**src/rtl/step_dir_driver_pkg.sv**
```systemverilog
// Shared definitions for the step/dir driver: command encoding, emitter
// state codes and default timing constants.
package step_dir_driver_pkg;

    // One buffered step: axis 0 = X, 1 = Y; sign 0 = positive, 1 = negative
    typedef struct packed {
        logic axis;
        logic sign;
    } step_cmd_t;

    localparam step_cmd_t CMD_XP = 2'b00;
    localparam step_cmd_t CMD_XN = 2'b01;
    localparam step_cmd_t CMD_YP = 2'b10;
    localparam step_cmd_t CMD_YN = 2'b11;

    // Emitter state codes
    localparam logic [1:0] ST_IDLE  = 2'd0;
    localparam logic [1:0] ST_SETUP = 2'd1;
    localparam logic [1:0] ST_HIGH  = 2'd2;
    localparam logic [1:0] ST_LOW   = 2'd3;

    // Default timing / sizing
    localparam int DEF_FIFO_DEPTH = 16;
    localparam int DEF_DIR_SETUP  = 4;
    localparam int DEF_PULSE_HI   = 3;
    localparam int DEF_PULSE_LO   = 3;
    localparam int DEF_POS_W      = 24;

    // Largest of three phase lengths, used to size the shared phase counter
    function automatic int max3(input int a, input int b, input int c);
        int m;
        m = (a > b) ? a : b;
        return (m > c) ? m : c;
    endfunction

endpackage

```
**src/rtl/step_dir_driver_fifo.sv**
```systemverilog
// Step-command buffer: synchronous FIFO of step_cmd_t. Pointers carry one
// extra wrap bit so full and empty are distinguishable without a counter.
module step_cmd_fifo
    import step_dir_driver_pkg::*;
#(
    parameter int FIFO_DEPTH = DEF_FIFO_DEPTH
) (
    input  logic      pulse_clk,
    input  logic      sys_rstH,
    input  logic      push,
    input  step_cmd_t push_data,
    input  logic      pop,
    output step_cmd_t head,
    output logic      full,
    output logic      empty
);
    localparam int AW = $clog2(FIFO_DEPTH);

    step_cmd_t   mem [FIFO_DEPTH];
    logic [AW:0] wr_ptr;
    logic [AW:0] rd_ptr;
    logic        wr_en;
    logic        rd_en;

    // A push into a full FIFO is accepted only if the head leaves the same cycle
    assign rd_en = pop && !empty;
    assign wr_en = push && (!full || rd_en);

    assign empty = (wr_ptr == rd_ptr);
    assign full  = (wr_ptr[AW] != rd_ptr[AW]) && (wr_ptr[AW-1:0] == rd_ptr[AW-1:0]);
    assign head  = mem[rd_ptr[AW-1:0]];

    // Pointer update; reset discards everything queued
    always_ff @(posedge pulse_clk) begin
        if (sys_rstH) begin
            wr_ptr <= '0;
            rd_ptr <= '0;
        end else begin
            if (wr_en) wr_ptr <= wr_ptr + 1'b1;
            if (rd_en) rd_ptr <= rd_ptr + 1'b1;
        end
    end

    // Storage write; contents need no reset because empty gates every read
    always_ff @(posedge pulse_clk) begin
        if (wr_en) mem[wr_ptr[AW-1:0]] <= push_data;
    end

endmodule

```
**src/rtl/step_dir_driver.sv**
```systemverilog
// Step/dir driver: buffers interpolator step requests, turns each one into a
// timed DIR-setup / STEP-high / STEP-low sequence on one axis at a time,
// tracks signed axis positions and flags segment completion.
module step_dir_driver
    import step_dir_driver_pkg::*;
#(
    parameter int FIFO_DEPTH = DEF_FIFO_DEPTH,
    parameter int DIR_SETUP  = DEF_DIR_SETUP,
    parameter int PULSE_HI   = DEF_PULSE_HI,
    parameter int PULSE_LO   = DEF_PULSE_LO,
    parameter int POS_W      = DEF_POS_W
) (
    input  logic                    pulse_clk,
    input  logic                    sys_rstH,
    input  logic                    X_acc,
    input  logic                    X_dec,
    input  logic                    Y_acc,
    input  logic                    Y_dec,
    input  logic                    draw_overH,
    output logic                    X_step,
    output logic                    X_dir,
    output logic                    Y_step,
    output logic                    Y_dir,
    output logic signed [POS_W-1:0] X_pos,
    output logic signed [POS_W-1:0] Y_pos,
    output logic                    seg_doneH,
    output logic                    busyH,
    output logic                    ovf_errH
);
    localparam int CNT_MAX = max3(DIR_SETUP, PULSE_HI, PULSE_LO);
    localparam int CNT_W   = (CNT_MAX < 2) ? 1 : $clog2(CNT_MAX);

    logic [1:0]       state;
    logic [CNT_W-1:0] cnt;
    step_cmd_t        cur_cmd;

    logic [2:0]       req_cnt;
    logic             push_req;
    logic             multi_req;
    step_cmd_t        cmd_in;
    step_cmd_t        head_cmd;
    logic             fifo_full;
    logic             fifo_empty;
    logic             fifo_pop;
    logic             tgt_dir;
    logic             dir_flip;
    logic             first_hi;
    logic             draw_q;
    logic             draw_pend;
    logic             seg_cond;

    // Capture decode: exactly one request pushes, several at once is an error
    always_comb begin
        req_cnt   = 3'(X_acc) + 3'(X_dec) + 3'(Y_acc) + 3'(Y_dec);
        push_req  = (req_cnt == 3'd1);
        multi_req = (req_cnt > 3'd1);
        if (X_acc)      cmd_in = CMD_XP;
        else if (X_dec) cmd_in = CMD_XN;
        else if (Y_acc) cmd_in = CMD_YP;
        else            cmd_in = CMD_YN;
    end

    step_cmd_fifo #(.FIFO_DEPTH(FIFO_DEPTH)) u_fifo (
        .pulse_clk (pulse_clk),
        .sys_rstH  (sys_rstH),
        .push      (push_req),
        .push_data (cmd_in),
        .pop       (fifo_pop),
        .head      (head_cmd),
        .full      (fifo_full),
        .empty     (fifo_empty)
    );

    // Head-of-queue direction check: DIR 1 means positive travel
    always_comb begin
        fifo_pop = (state == ST_IDLE) && !fifo_empty;
        tgt_dir  = ~head_cmd.sign;
        dir_flip = head_cmd.axis ? (Y_dir != tgt_dir) : (X_dir != tgt_dir);
        first_hi = (state == ST_HIGH) && (cnt == CNT_W'(PULSE_HI - 1));
        seg_cond = draw_pend && fifo_empty && (state == ST_IDLE);
    end

    assign busyH = !fifo_empty || (state != ST_IDLE);

    // Sticky overflow: lost command from a full FIFO or an illegal combination
    always_ff @(posedge pulse_clk) begin
        if (sys_rstH)
            ovf_errH <= 1'b0;
        else if (multi_req || (push_req && fifo_full && !fifo_pop))
            ovf_errH <= 1'b1;
    end

    // Emitter FSM: pop, optional DIR setup wait, STEP high, STEP low
    always_ff @(posedge pulse_clk) begin
        if (sys_rstH) begin
            state   <= ST_IDLE;
            cnt     <= '0;
            cur_cmd <= CMD_XP;
            X_step  <= 1'b0;
            Y_step  <= 1'b0;
            X_dir   <= 1'b0;
            Y_dir   <= 1'b0;
        end else begin
            case (state)
                ST_IDLE: begin
                    if (fifo_pop) begin
                        cur_cmd <= head_cmd;
                        // Rewriting an unchanged DIR is harmless
                        if (head_cmd.axis) Y_dir <= tgt_dir;
                        else               X_dir <= tgt_dir;
                        if (dir_flip && (DIR_SETUP > 0)) begin
                            state <= ST_SETUP;
                            cnt   <= CNT_W'(DIR_SETUP - 1);
                        end else begin
                            state <= ST_HIGH;
                            cnt   <= CNT_W'(PULSE_HI - 1);
                            if (head_cmd.axis) Y_step <= 1'b1;
                            else               X_step <= 1'b1;
                        end
                    end
                end
                ST_SETUP: begin
                    if (cnt == '0) begin
                        state <= ST_HIGH;
                        cnt   <= CNT_W'(PULSE_HI - 1);
                        if (cur_cmd.axis) Y_step <= 1'b1;
                        else              X_step <= 1'b1;
                    end else begin
                        cnt <= cnt - 1'b1;
                    end
                end
                ST_HIGH: begin
                    if (cnt == '0) begin
                        state  <= ST_LOW;
                        cnt    <= CNT_W'(PULSE_LO - 1);
                        X_step <= 1'b0;
                        Y_step <= 1'b0;
                    end else begin
                        cnt <= cnt - 1'b1;
                    end
                end
                ST_LOW: begin
                    if (cnt == '0) state <= ST_IDLE;
                    else           cnt   <= cnt - 1'b1;
                end
                default: state <= ST_IDLE;
            endcase
        end
    end

    // Position counters: one count per pulse, taken on its first HIGH cycle; wrap freely
    always_ff @(posedge pulse_clk) begin
        if (sys_rstH) begin
            X_pos <= '0;
            Y_pos <= '0;
        end else if (first_hi) begin
            if (cur_cmd.axis)
                Y_pos <= cur_cmd.sign ? Y_pos - POS_W'(1) : Y_pos + POS_W'(1);
            else
                X_pos <= cur_cmd.sign ? X_pos - POS_W'(1) : X_pos + POS_W'(1);
        end
    end

    // Completion: remember a draw_overH edge until the queue and emitter drain
    always_ff @(posedge pulse_clk) begin
        if (sys_rstH) begin
            draw_q    <= 1'b0;
            draw_pend <= 1'b0;
            seg_doneH <= 1'b0;
        end else begin
            draw_q    <= draw_overH;
            seg_doneH <= seg_cond;
            if (seg_cond)
                draw_pend <= 1'b0;
            else if (draw_overH && !draw_q)
                draw_pend <= 1'b1;
        end
    end

endmodule
```
**config.mk**
```make
export PLATFORM = asap7
export DESIGN_NAME = step_dir_driver
export DESIGN_NICKNAME = d
export VERILOG_FILES = /design/src/rtl/step_dir_driver_pkg.sv /design/src/rtl/step_dir_driver_fifo.sv /design/src/rtl/step_dir_driver.sv
export SDC_FILE = /design/constraint.sdc
export NUM_CORES = 1
export LEC_CHECK = 0
export BUFFER_PORTS_ARGS = -buffer_cell BUFx2_ASAP7_75t_R
export CAP_MARGIN = 20
export CORE_AREA = 1 1 17.4 17.6
export CORNER = BC
export CTS_BUF_LIST = BUFx4_ASAP7_75t_R
export DETAILED_ROUTE_END_ITERATION = 8
export DIE_AREA = 0 0 18.4 18.6
export GPL_ROUTABILITY_DRIVEN = 1
export PLACE_DENSITY = 0.56
export SLEW_MARGIN = 40
export SYNTH_ARGS = -nofsm -noshare
export SYNTH_HDL_FRONTEND = slang
export SYNTH_SLANG_ARGS = --single-unit
```
**constraint.sdc**
```tcl
# times in ps, capacitances in fF
create_clock -name pulse_clk -period 460 [get_ports pulse_clk]
set_input_delay 23 -clock pulse_clk [delete_from_list [all_inputs] [get_ports pulse_clk]]
set_output_delay 23 -clock pulse_clk [all_outputs]
set_load 2 [all_outputs]
```
After elaboration in Yosys (flattened, before gate mapping)
Memories as Yosys holds them, arrays and structs flattened. A register that Yosys moved wholly into a read port is not among the register bits. Cells that the tools add are included.

Register bits: 72. Memory bits (writable): 32. Bits of input ports: 7. Logic and storage cells: 117. Memories kept: 1.

$add $sub $neg: 10. Order comparisons: 1. Equal/unequal tests: 20. Muxes and demuxes: 34. Bitwise logic cells: 3. Reduce and logical (&&, ||, !) cells: 32.

Memories: u_fifo.mem (words 16, width 2, rd ports 1, clocked after memory_dff 1, wr ports 1, line step_dir_driver_fifo.sv:19) `step_cmd_t mem [FIFO_DEPTH];`.

Operators with widths (count): adder 24 x 2 -> 24 bit, second input constant (2); two-way mux 24 bit (2); subtractor 24 x 2 -> 24 bit, second input constant (2); two-way mux 2 bit (10); != test 2 bit, second input constant (9); two-way mux 1 bit (16); AND reduction 7 bit (2); adder 5 x 1 -> 5 bit, second input constant (2); logical AND 1 bit (10); two-way mux 4 bit (2); one-hot mux 2 bit (4 select lines) (1); AND reduction 2 bit (4); == test 2 bit, second input constant (3); one-hot mux 1 bit (3 select lines) (2); one-hot mux 2 bit (3 select lines) (1); AND reduction 3 bit (2); == test 5 bit (1); == test 4 bit (1); logical NOT 1 bit (4); logical NOT 2 bit (2); AND reduction 4 bit (1); OR reduction 2 bit (2); adder 2 x 1 -> 3 bit (1); adder 3 x 1 -> 3 bit (1); other kinds (11) (17).

Logic depth before layout (Yosys ltp)
Gate-level depths: netlist (run 1).

Depth after elaboration: 8. Depth in mapped cells: 15. Gate-level depth less buffers: 10.

Cells and area by module
Synthesis (run 1) repeated with hierarchy kept, for this count alone.

Cell total of the unflattened synthesis: 959. Area, all modules: 114.759 um^2.

Modules (own cells, without submodules): step_dir_driver (instances 1, cells an instance 687, area each 79.971 um^2, sequential area each 18.079 um^2); step_cmd_fifo (instances 1, cells an instance 272, area each 34.788 um^2, sequential area each 13.414 um^2).

Worst setup path after synthesis (run 1)
Ideal clock, no wire load.

Path kind: reg-to-reg. From: reg cur_cmd[0] (netlist name). To: reg X_pos[16]. Arrival: 343.2 ps. Data required time: 445.0 ps. Path slack: 101.8 ps. Cell stages (with the launch flop): 16. Period minus slack after synthesis: 358.2 ps. Path through: DFFHQNx1 > BUFx6f > INVx4 > BUFx2 > BUFx3 > BUFx2 > FAx1 > AND4x1 > OR2x2 > AO221x1 > BUFx6f > AO31x2 > AND5x1 > OA21x2 > XNOR2x1 > AND2x2.

Longest elaborated chain between the ends: 1.

Ends and longest elaborated chain: start, declared (line step_dir_driver.sv:35) `step_cmd_t cur_cmd;`; start signal, assigned (line step_dir_driver.sv:107) `cur_cmd <= head_cmd;`; two-way mux 24 bit (line step_dir_driver.sv:160) `X_pos <= cur_cmd.sign ? X_pos - POS_W'(1) : X_pos + POS_W'(1);`; end signal, assigned (line step_dir_driver.sv:160); end, declared (line step_dir_driver.sv:24) `output logic signed [POS_W-1:0] X_pos,`.

No other way between the ends. A chain may end at the register's enable or synchronous reset.

Worst setup path after layout (run 1)
Ends and elaborated chain as after synthesis.

==> impl_metrics.json, run 1 <==
{
  "maxSlewViolCount": 0,
  "n_fill_cell": 1434,
  "htree_levels": 3,
  "cts_hold_buf": 3,
  "cpMaxStageDelayCell": "DFFHQNx2",
  "ys_ff_latch": 108,
  "drive_above_1_share": 0.3138,
  "ys_warn_count": 1,
  "critPathMaxFanout": 56,
  "mostFrequentLayoutCells": "DFFHQNx1, INVx1, AO21x1",
  "wl_m3_um": 1043,
  "cts.sinks": 108,
  "cp-start-kind": "flip-flop",
  "critPathRequiredTime_ps": 506,
  "postCtsSetupBuffers": 0,
  "max_slew_margin": 0.4917,
  "place_hpwl_um": 1486,
  "clock_path_buffers": 2,
  "fin_crit_sh": 0.7526,
  "wl_m4_um": 113,
  "powerDensity_nw_per_um2": 10210,
  "grt_first_pass_wirelength_um": 3377,
  "critical_path_depth": 10,
  "antennaDiodeCount": 0,
  "cts_resized": 0,
  "rsz0062_at_grt": "no",
  "grt_pass1_vias": 6814,
  "worst_pin_slew_ps": 162.7,
  "highest_layer": "M5",
  "critPathMostFrequentCell": "AND2x2",
  "reg2regPathDepth": 10,
  "clock_latency_ps": 55,
  "pin_count": 62,
  "ys.flop_type": "DFFHQNx1",
  "place_area_um2": 108.8,
  "grt.total_usage": 0.07446,
  "portBuffers": 61,
  "antenna_left": 0,
  "cap_viol_max_count": 0,
  "layout_commonest_cell": "DFFHQNx1",
  "arrival_ps": 392,
  "fin_area_um2": 112.0,
  "min_period_ps": 346.2,
  "clk_pin_slew_ps": 28,
  "hold_path_depth": 3,
  "start_util": 0.3943,
  "clock.fmax_mhz": 2889,
  "cts_buffers": 9,
  "syn-cell-area_um2": 106.3,
  "synthArstFlopShare": 0,
  "cp_slowest_stage_delay_ps": 52,
  "status": "finished clean",
  "cts_tree": "done",
  "grt_max_degree": 71,
  "gp_congestion": 0.5511,
  "fin_tns_setup_ps": 0,
  "hp-class": "in -> reg",
  "drt-total-wl_um": 2118,
  "vias": 7480,
  "first_pass_iters": 4,
  "cts.root.buffer_cell": "BUFx4",
  "dieArea_um2": 342.2,
  "layout.nets": 910,
  "grt.overflow.total": 0,
  "crit_path_cell_trace": "INVx4 -> FAx1 -> OR4x1 -> AND2x2 -> AO221x1 -> NAND3x1 -> AND3x1 -> OA21x2 -> XNOR2x1 -> AND2x2",
  "area_growth_pct": 5.392,
  "worstSetupPathType": "reg -> reg",
  "r2r-start": "cur_cmd[0]",
  "post_drt_via_cell_ratio": 7.283,
  "regToRegEndpoint": "X_pos[16]",
  "endpoint_kind": "flip-flop",
  "fin_worst_skew_ps": 6.823,
  "synth_cell_types": 53,
  "hp-start": "sys_rstH",
  "die_width_um": 18.40,
  "synthesis.nets": 900,
  "crit_buf_inv": 1,
  "postSynthAreaPerCell_um2": 0.1194,
  "r2r_slack_ps": 114,
  "drc": 0,
  "whs_endpoint": "cnt[1]",
  "finalHoldViolations": 0,
  "peakVddDrop_v": 0.003435,
  "p_leak_nw": 74.58,
  "path_delay_family": "simple AND/OR/NAND/NOR gates",
  "rows": 61,
  "wl_per_cell_um": 2.062,
  "syn_inst": 890,
  "wl_m2_um": 922,
  "ys_seq_area_frac": 0.2964,
  "drtIter0Drc": 197,
  "die_y_um": 18.60,
  "setup_viol": 0,
  "coreArea_um2": 269.5
}
[worst min-delay path, stage by stage]
cell	delay, ps
BUFx2	10
BUFx2	24
AOI21x1	9
[metrics by stage]
| stage | worst slack, ps | cells | total power [mW] | utilization | hold WS [ps] |
|---|---|---|---|---|---|
| floorplan | 101.8 | 890 | 0.9019 | - | 25.15 |
| CTS | 124.5 | 1025 | 1.152 | 0.4145 | 0.5700 |
| global route | 110.3 | 1027 | 1.187 | 0.4156 | 0.4522 |
| finish | 113.8 | 1027 | 1.144 | 0.4156 | 3.391 |
| global placement | 126.5 | 1006 | 0.9344 | 0.4038 | 38.63 |
| detailed placement | 124.6 | 1006 | 0.9335 | 0.4038 | 38.87 |
[worst max-delay path by stage]
stage / start / endpoint / slack (ps)
floorplan: cur_cmd[0] / X_pos[16] / 102
global placement: cur_cmd[0] / X_pos[16] / 127
detailed placement: cur_cmd[0] / X_pos[16] / 125
CTS: cur_cmd[0] / X_pos[16] / 124
global route: cur_cmd[0] / X_pos[16] / 110
finish: cur_cmd[0] / X_pos[16] / 114
[routing by layer]
layer / vias up / track usage
M1: 3024 / -
M2: 4146 / 0.1794
M3: 269 / 0.1509
M4: 41 / 0.01682
M5: 0 / 0.01479
M6: 0 / 0
M7: - / 0
[final cells by class]
type,instances,area (um2),share of cell area
sequential,108,31.51,0.2813
timing repair buffer,69,5.278,0.04713
tap,122,3.558,0.03177
multi-input combinational,605,64.24,0.5736
inverter,107,4.753,0.04244
clock buffer,9,0.9185,0.008202
clock inverter,7,1.735,0.01549
[cell families after synthesis]
group,after synthesis,share of synthesized area
AOI/OAI and AO/OA,190,0.1962
adders and majority gates,5,0.008233
and+or+nand+nor,354,0.3137
xor gates and xnor gates,56,0.08644
buffers and inverters,177,0.09907
DFF,108,0.2964
[state kept, by name, summed over array words and instances (netlist names), named ones only]
register and cells:
u_fifo.mem 32, X_pos 24, Y_pos 24, u_fifo.rd_ptr 5, u_fifo.wr_ptr 5, cnt 2, cur_cmd 2, state 2
X_dir 1, X_step 1, Y_dir 1, Y_step 1, draw_pend 1, draw_q 1, ovf_errH 1, seg_doneH 1
[cell usage after synthesis, types with 3 or more instances]
library cell / n / share of area
AND3x1: 44 / 0.036
NOR3x1: 3 / 0.0045
INVx1: 104 / 0.043
OR3x1: 49 / 0.040
OA21x2: 30 / 0.029
AND5x1: 10 / 0.011
AND2x4: 3 / 0.0041
NAND2x1: 55 / 0.045
XNOR2x1: 13 / 0.021
FAx1: 3 / 0.0058
AO22x1: 3 / 0.0037
OA211x2: 27 / 0.030
OA31x2: 3 / 0.0062
DFFHQNx1: 108 / 0.30
XNOR2x2: 41 / 0.062
AND4x1: 29 / 0.028
AND2x2: 54 / 0.044
BUFx4f: 3 / 0.0033
BUFx2: 50 / 0.034
OR2x2: 16 / 0.013
AO31x2: 3 / 0.0066
OR4x1: 24 / 0.023
NAND3x1: 3 / 0.0045
AO32x1: 3 / 0.0033
AOI21x1: 9 / 0.0099
BUFx3: 14 / 0.012
NOR2x1: 46 / 0.038
AO21x1: 76 / 0.063
OR5x1: 12 / 0.013
OAI21x1: 19 / 0.021
[power breakdown]
part	total [mW]	internal, mW	switching [mW]	leakage (nW)
logic	0.450	0.226	0.224	56.2
registers	0.470	0.415	0.0551	16.8
clock network	0.224	0.0683	0.156	1.58
total	1.14	0.709	0.435	74.6
(Power assumes the default switching activity.)
==> inputs of run 2 (changes only) <==
- PLACE_DENSITY: 0.56 -> 0.58
- clock period: 460 -> 318 ps (I/O delays scaled with it)
==> run 2 against run 1 <==
Clock skew down 0.62 ps. Combinational power grew 54%. Cell count grew 1.9%. First-iteration DRC count is 29% lower. Register-to-register slack got worse by 86 ps. Fmax rose by 19%. Via count up 2.0%. Hold slack got worse by 0.36 ps. Largest cell class unchanged.
==> impl_metrics.json, run 2 (synthesis gave the netlist of run 1 again) <==
{
  "highest_layer": "M5",
  "fin_util": 0.4227,
  "pin_count": 62,
  "min_period_ps": 290.1,
  "grt_max_degree": 71,
  "r2r-start": "cur_cmd[0]",
  "rows": 61,
  "die_width_um": 18.40,
  "first_pass_iters": 4,
  "cp-start-kind": "flip-flop",
  "htree_levels": 3,
  "layout.nets": 930,
  "dieArea_um2": 342.2,
  "clk_pin_slew_ps": 29,
  "setup_viol": 0,
  "grt_pass1_vias": 6980,
  "grt.total_usage": 0.07634,
  "drt-total-wl_um": 2182,
  "peakVddDrop_v": 0.003875,
  "rsz0062_at_grt": "no",
  "max_slew_margin": 0.6206,
  "cts_tree": "done",
  "vias": 7630,
  "worstSetupPathType": "reg -> reg",
  "clock.fmax_mhz": 3447,
  "hp-start": "sys_rstH",
  "powerDensity_nw_per_um2": 14740,
  "largest_reg_flops": 32,
  "cts.root.buffer_cell": "BUFx4",
  "place_hpwl_um": 1551,
  "cts.sinks": 108,
  "hold_path_depth": 4,
  "cap_viol_max_count": 0,
  "portBuffers": 61,
  "hp-class": "in -> reg",
  "critical_path.startpoint": "cur_cmd[0]",
  "layout_commonest_cell": "DFFHQNx1",
  "fin_crit_sh": 0.9122,
  "critPathRequiredTime_ps": 362,
  "worst_pin_slew_ps": 121.4,
  "start_util": 0.3943,
  "maxSlewViolCount": 0,
  "reg2regPathDepth": 10,
  "gp_congestion": 0.5474,
  "fin_worst_skew_ps": 6.200,
  "clock_latency_ps": 55,
  "clock_path_buffers": 2,
  "drive_above_1_share": 0.3286,
  "grt_first_pass_wirelength_um": 3442,
  "wl_per_cell_um": 2.084,
  "mostFrequentLayoutCells": "DFFHQNx1, INVx1, AO21x1",
  "post_drt_via_cell_ratio": 7.287,
  "drc": 0,
  "critPathMaxFanout": 20,
  "endpoint_kind": "flip-flop",
  "grt.overflow.total": 0,
  "p_leak_nw": 77.05,
  "wl_m2_um": 952,
  "status": "finished clean",
  "cts_buffers": 9,
  "area_growth_pct": 7.190,
  "arrival_ps": 334,
  "wl_m3_um": 1050,
  "finalPower_mw": 1.679,
  "wl_m4_um": 125,
  "die_y_um": 18.60,
  "n_fill_cell": 1414,
  "antennaDiodeCount": 0,
  "finalHoldViolations": 0,
  "fin_tns_setup_ps": 0,
  "drtIter0Drc": 140,
  "coreArea_um2": 269.5,
  "antenna_left": 0
}
[run 2: changes by cell type in the layout (fill, tap and decap cells not counted), sizes merged]
cell / delta
BUF: +20
CKINVDC: +1
INV: -1
[run 2: what timing repair did]
item / CTS / global route
endpoints found under the hold margin: 11 / 0
gates resized for setup: 0 / 0
setup buffers: 0 / 0
hold buffers: 6 / 0
[run 2: area by class of cell]
class | instances | area (um2) | share of cell area
tap | 122 | 3.558 | 0.03123
timing repair buffer | 89 | 6.984 | 0.06132
clock inverter | 7 | 1.910 | 0.01677
inverter | 107 | 4.782 | 0.04199
clock buffer | 9 | 0.9185 | 0.008065
sequential | 108 | 31.51 | 0.2766
multi-input combinational | 605 | 64.24 | 0.5640
[run 2: power by group]
group	internal, mW	switching [mW]	leakage (nW)
logic	0.341	0.350	58.6
clock network	0.0995	0.227	1.59
registers	0.600	0.0609	16.8
total	1.04	0.638	77.1
[run 2: critical path, cell delays in order, from the launching register on]
cell	delay (ps)
DFFHQNx2	55
INVx6	18
FAx1	23
OR4x1	30
AND2x2	16
AO221x1	40
AO22x2	30
OR3x1	20
AO21x1	19
AOI21x1	9
OA21x2	18
[run 2: final timing paths]
kind	end	slack, ps
setup reg to reg	X_pos[22]	28
hold / removal	flip-flop	3
hold reg to reg	seg_doneH	45
setup / recovery	X_pos[22]	28
[run 2: stage by stage]
step	std cells	setup WS [ps]	cell area, um2	hold WS (ps)
6_report	1047	27.93	113.9	3.035
5_1_grt	1047	19.49	113.9	2.736
4_1_cts	1047	31.13	113.9	0.6766
3_5_place_dp	1025	31.19	110.6	31.21
3_3_place_gp	1025	33.06	110.6	31.40
2_1_floorplan	890	-4.472	106.8	18.05
[run 2: metal layers]
metal  vias up  global-route usage
M5           0             0.01858
M6           0                   0
M3         322              0.1537
M4          46             0.01648
M7           -                   0
M1        3064                   -
M2        4198              0.1827
==> inputs of run 3 (changes only) <==
- clock period: 318 -> 240 ps (I/O delays scaled with it)
==> run 3 against run 2 <==
The flow now finishes with violations (negative setup slack). Core utilization is 3.0 points higher. Cell area is 7.1% higher. Critical path depth is 1 lower. Global-route usage is 0.31 points higher. Sequential power is 30% higher. Die area stayed put. Register-to-register slack worse by 54 ps. Setup slack worse by 54 ps. Routed wire length is 3.8% higher. Total power is 40% higher. Fmax is 9.1% higher. Critical endpoint is now Y_pos[21]. Largest power group unchanged.
==> impl_metrics.json, run 3 (synthesis gave the netlist of run 1 again) <==
{
  "maxSlewViolCount": 0,
  "largest_reg_flops": 32,
  "endpoint_kind": "flip-flop",
  "pin_count": 62,
  "p_leak_nw": 90.15,
  "grt_pass1_vias": 7210,
  "htree_levels": 3,
  "coreArea_um2": 269.5,
  "status": "finished with violations",
  "use_m3": 0.1578,
  "critPathMaxFanout": 23,
  "place_area_um2": 117.9,
  "cts_buffers": 9,
  "die_width_um": 18.40,
  "fin_worst_skew_ps": 7.725,
  "violations": "negative setup slack",
  "fin_area_um2": 122.0,
  "gr-usage-m2": 0.1972,
  "layout.nets": 1012,
  "vias": 7998,
  "cts.sinks": 108,
  "arrival_ps": 311,
  "setup_viol": 26,
  "die_y_um": 18.60,
  "drc": 0,
  "dp_cells": 1105,
  "area_growth_pct": 14.83,
  "fin_cells": 1129,
  "antenna_left": 0,
  "grt.total_usage": 0.07946,
  "worst_pin_slew_ps": 91.54,
  "hp-class": "in -> reg",
  "m4_usage": 0.01592,
  "rows": 61,
  "mostFrequentLayoutCells": "DFFHQNx1, INVx1, BUFx3",
  "fin_ws_ps": -25.87,
  "layout_commonest_cell": "DFFHQNx1",
  "fin_crit_sh": 1.108,
  "clock_path_buffers": 2,
  "critPathRequiredTime_ps": 285,
  "drtIter0Drc": 132,
  "grt_max_degree": 51,
  "clock_latency_ps": 57,
  "drt-total-wl_um": 2264,
  "rsz0062_at_grt": "yes",
  "top_usage_layer": "M2",
  "wl_per_cell_um": 2.005,
  "max_slew_margin": 0.7139,
  "clock.fmax_mhz": 3761,
  "finalHoldViolations": 0,
  "peakVddDrop_v": 0.005596,
  "place_hpwl_um": 1660,
  "powerDensity_nw_per_um2": 19230,
  "cap_viol_max_count": 0,
  "drive_above_1_share": 0.3962,
  "antennaDiodeCount": 0,
  "first_pass_iters": 3,
  "post_drt_via_cell_ratio": 7.084,
  "gp_congestion": 0.5666,
  "start_util": 0.3943,
  "grt_first_pass_wirelength_um": 3589,
  "timing.hold.ws_ps": 1.486,
  "worstSetupPathType": "reg -> reg",
  "dieArea_um2": 342.2,
  "grt.overflow.total": 0,
  "cts.root.buffer_cell": "BUFx4",
  "cp-start-kind": "flip-flop",
  "cts_tree": "done",
  "finalPower_mw": 2.347,
  "clk_pin_slew_ps": 38,
  "portBuffers": 61,
  "min_period_ps": 265.9,
  "postCtsSetupBuffers": 0
}
## run 3: cell types whose count changed in the layout (fill, tap and decap cells not counted), sizes merged
cell and change:
BUF +82
## run 3: worst paths after layout
| check | startpoint | cells after the start | to | slack (ps) |
|---|---|---|---|---|
| setup / recovery | cur_cmd[0] | 9 | Y_pos[21] | -26 |
| hold reg to reg | u_fifo.mem[13][0] | 2 | u_fifo.mem[13][0] | 47 |
| hold / removal | Y_acc | 3 | u_fifo.mem[4][0] | 1 |
| setup reg to reg | cur_cmd[0] | 9 | Y_pos[21] | -26 |
## run 3: critical path, stage by stage, from the launching register on
cell and delay (ps):
DFFHQNx2 52, BUFx3 25, BUFx4f 28, OA21x2 26, AND5x1 35, AO21x1 19
OR2x2 17, AO31x2 15, XNOR2x2 20, AND2x2 14
## run 3: where the power goes
part | internal (mW) | switching [mW]
Clock | 0.130 | 0.300
Sequential | 0.796 | 0.0638
Combinational | 0.543 | 0.514
## run 3: per-stage QoR
stage	setup slack [ps]	util	TNS (ps)
floorplan	-82.33	-	-1017
global placement	-29.83	0.4376	-547.6
detailed placement	-31.55	0.4376	-588.7
CTS	-24.30	0.4510	-430.5
global route	-32.03	0.4528	-649.8
finish	-25.87	0.4528	-451.5
## run 3: repair_timing
action	CTS	global route
cloned	0	2
pin swaps	7	25
setup endpoints to repair	27	35
hold endpoints to repair	13	0
resized for setup	10	12
hold buffers	6	0
## run 3: layout make-up
cell class | count | area [um2]
Multi-Input combinational cell | 605 | 64.53
Clock buffer | 9 | 0.9185
Fill cell | 1442 | 147.5
Inverter | 107 | 4.811
Timing Repair Buffer | 171 | 14.74
Sequential cell | 108 | 31.52
Tap cell | 122 | 3.558
Clock inverter | 7 | 1.939
## run 3: metal layers
layer	routed length (um)	vias up
M1	-	3229
M2	982	4405
M6	0	0
M3	1090	316
M5	44	0
M7	0	-
M4	147	48
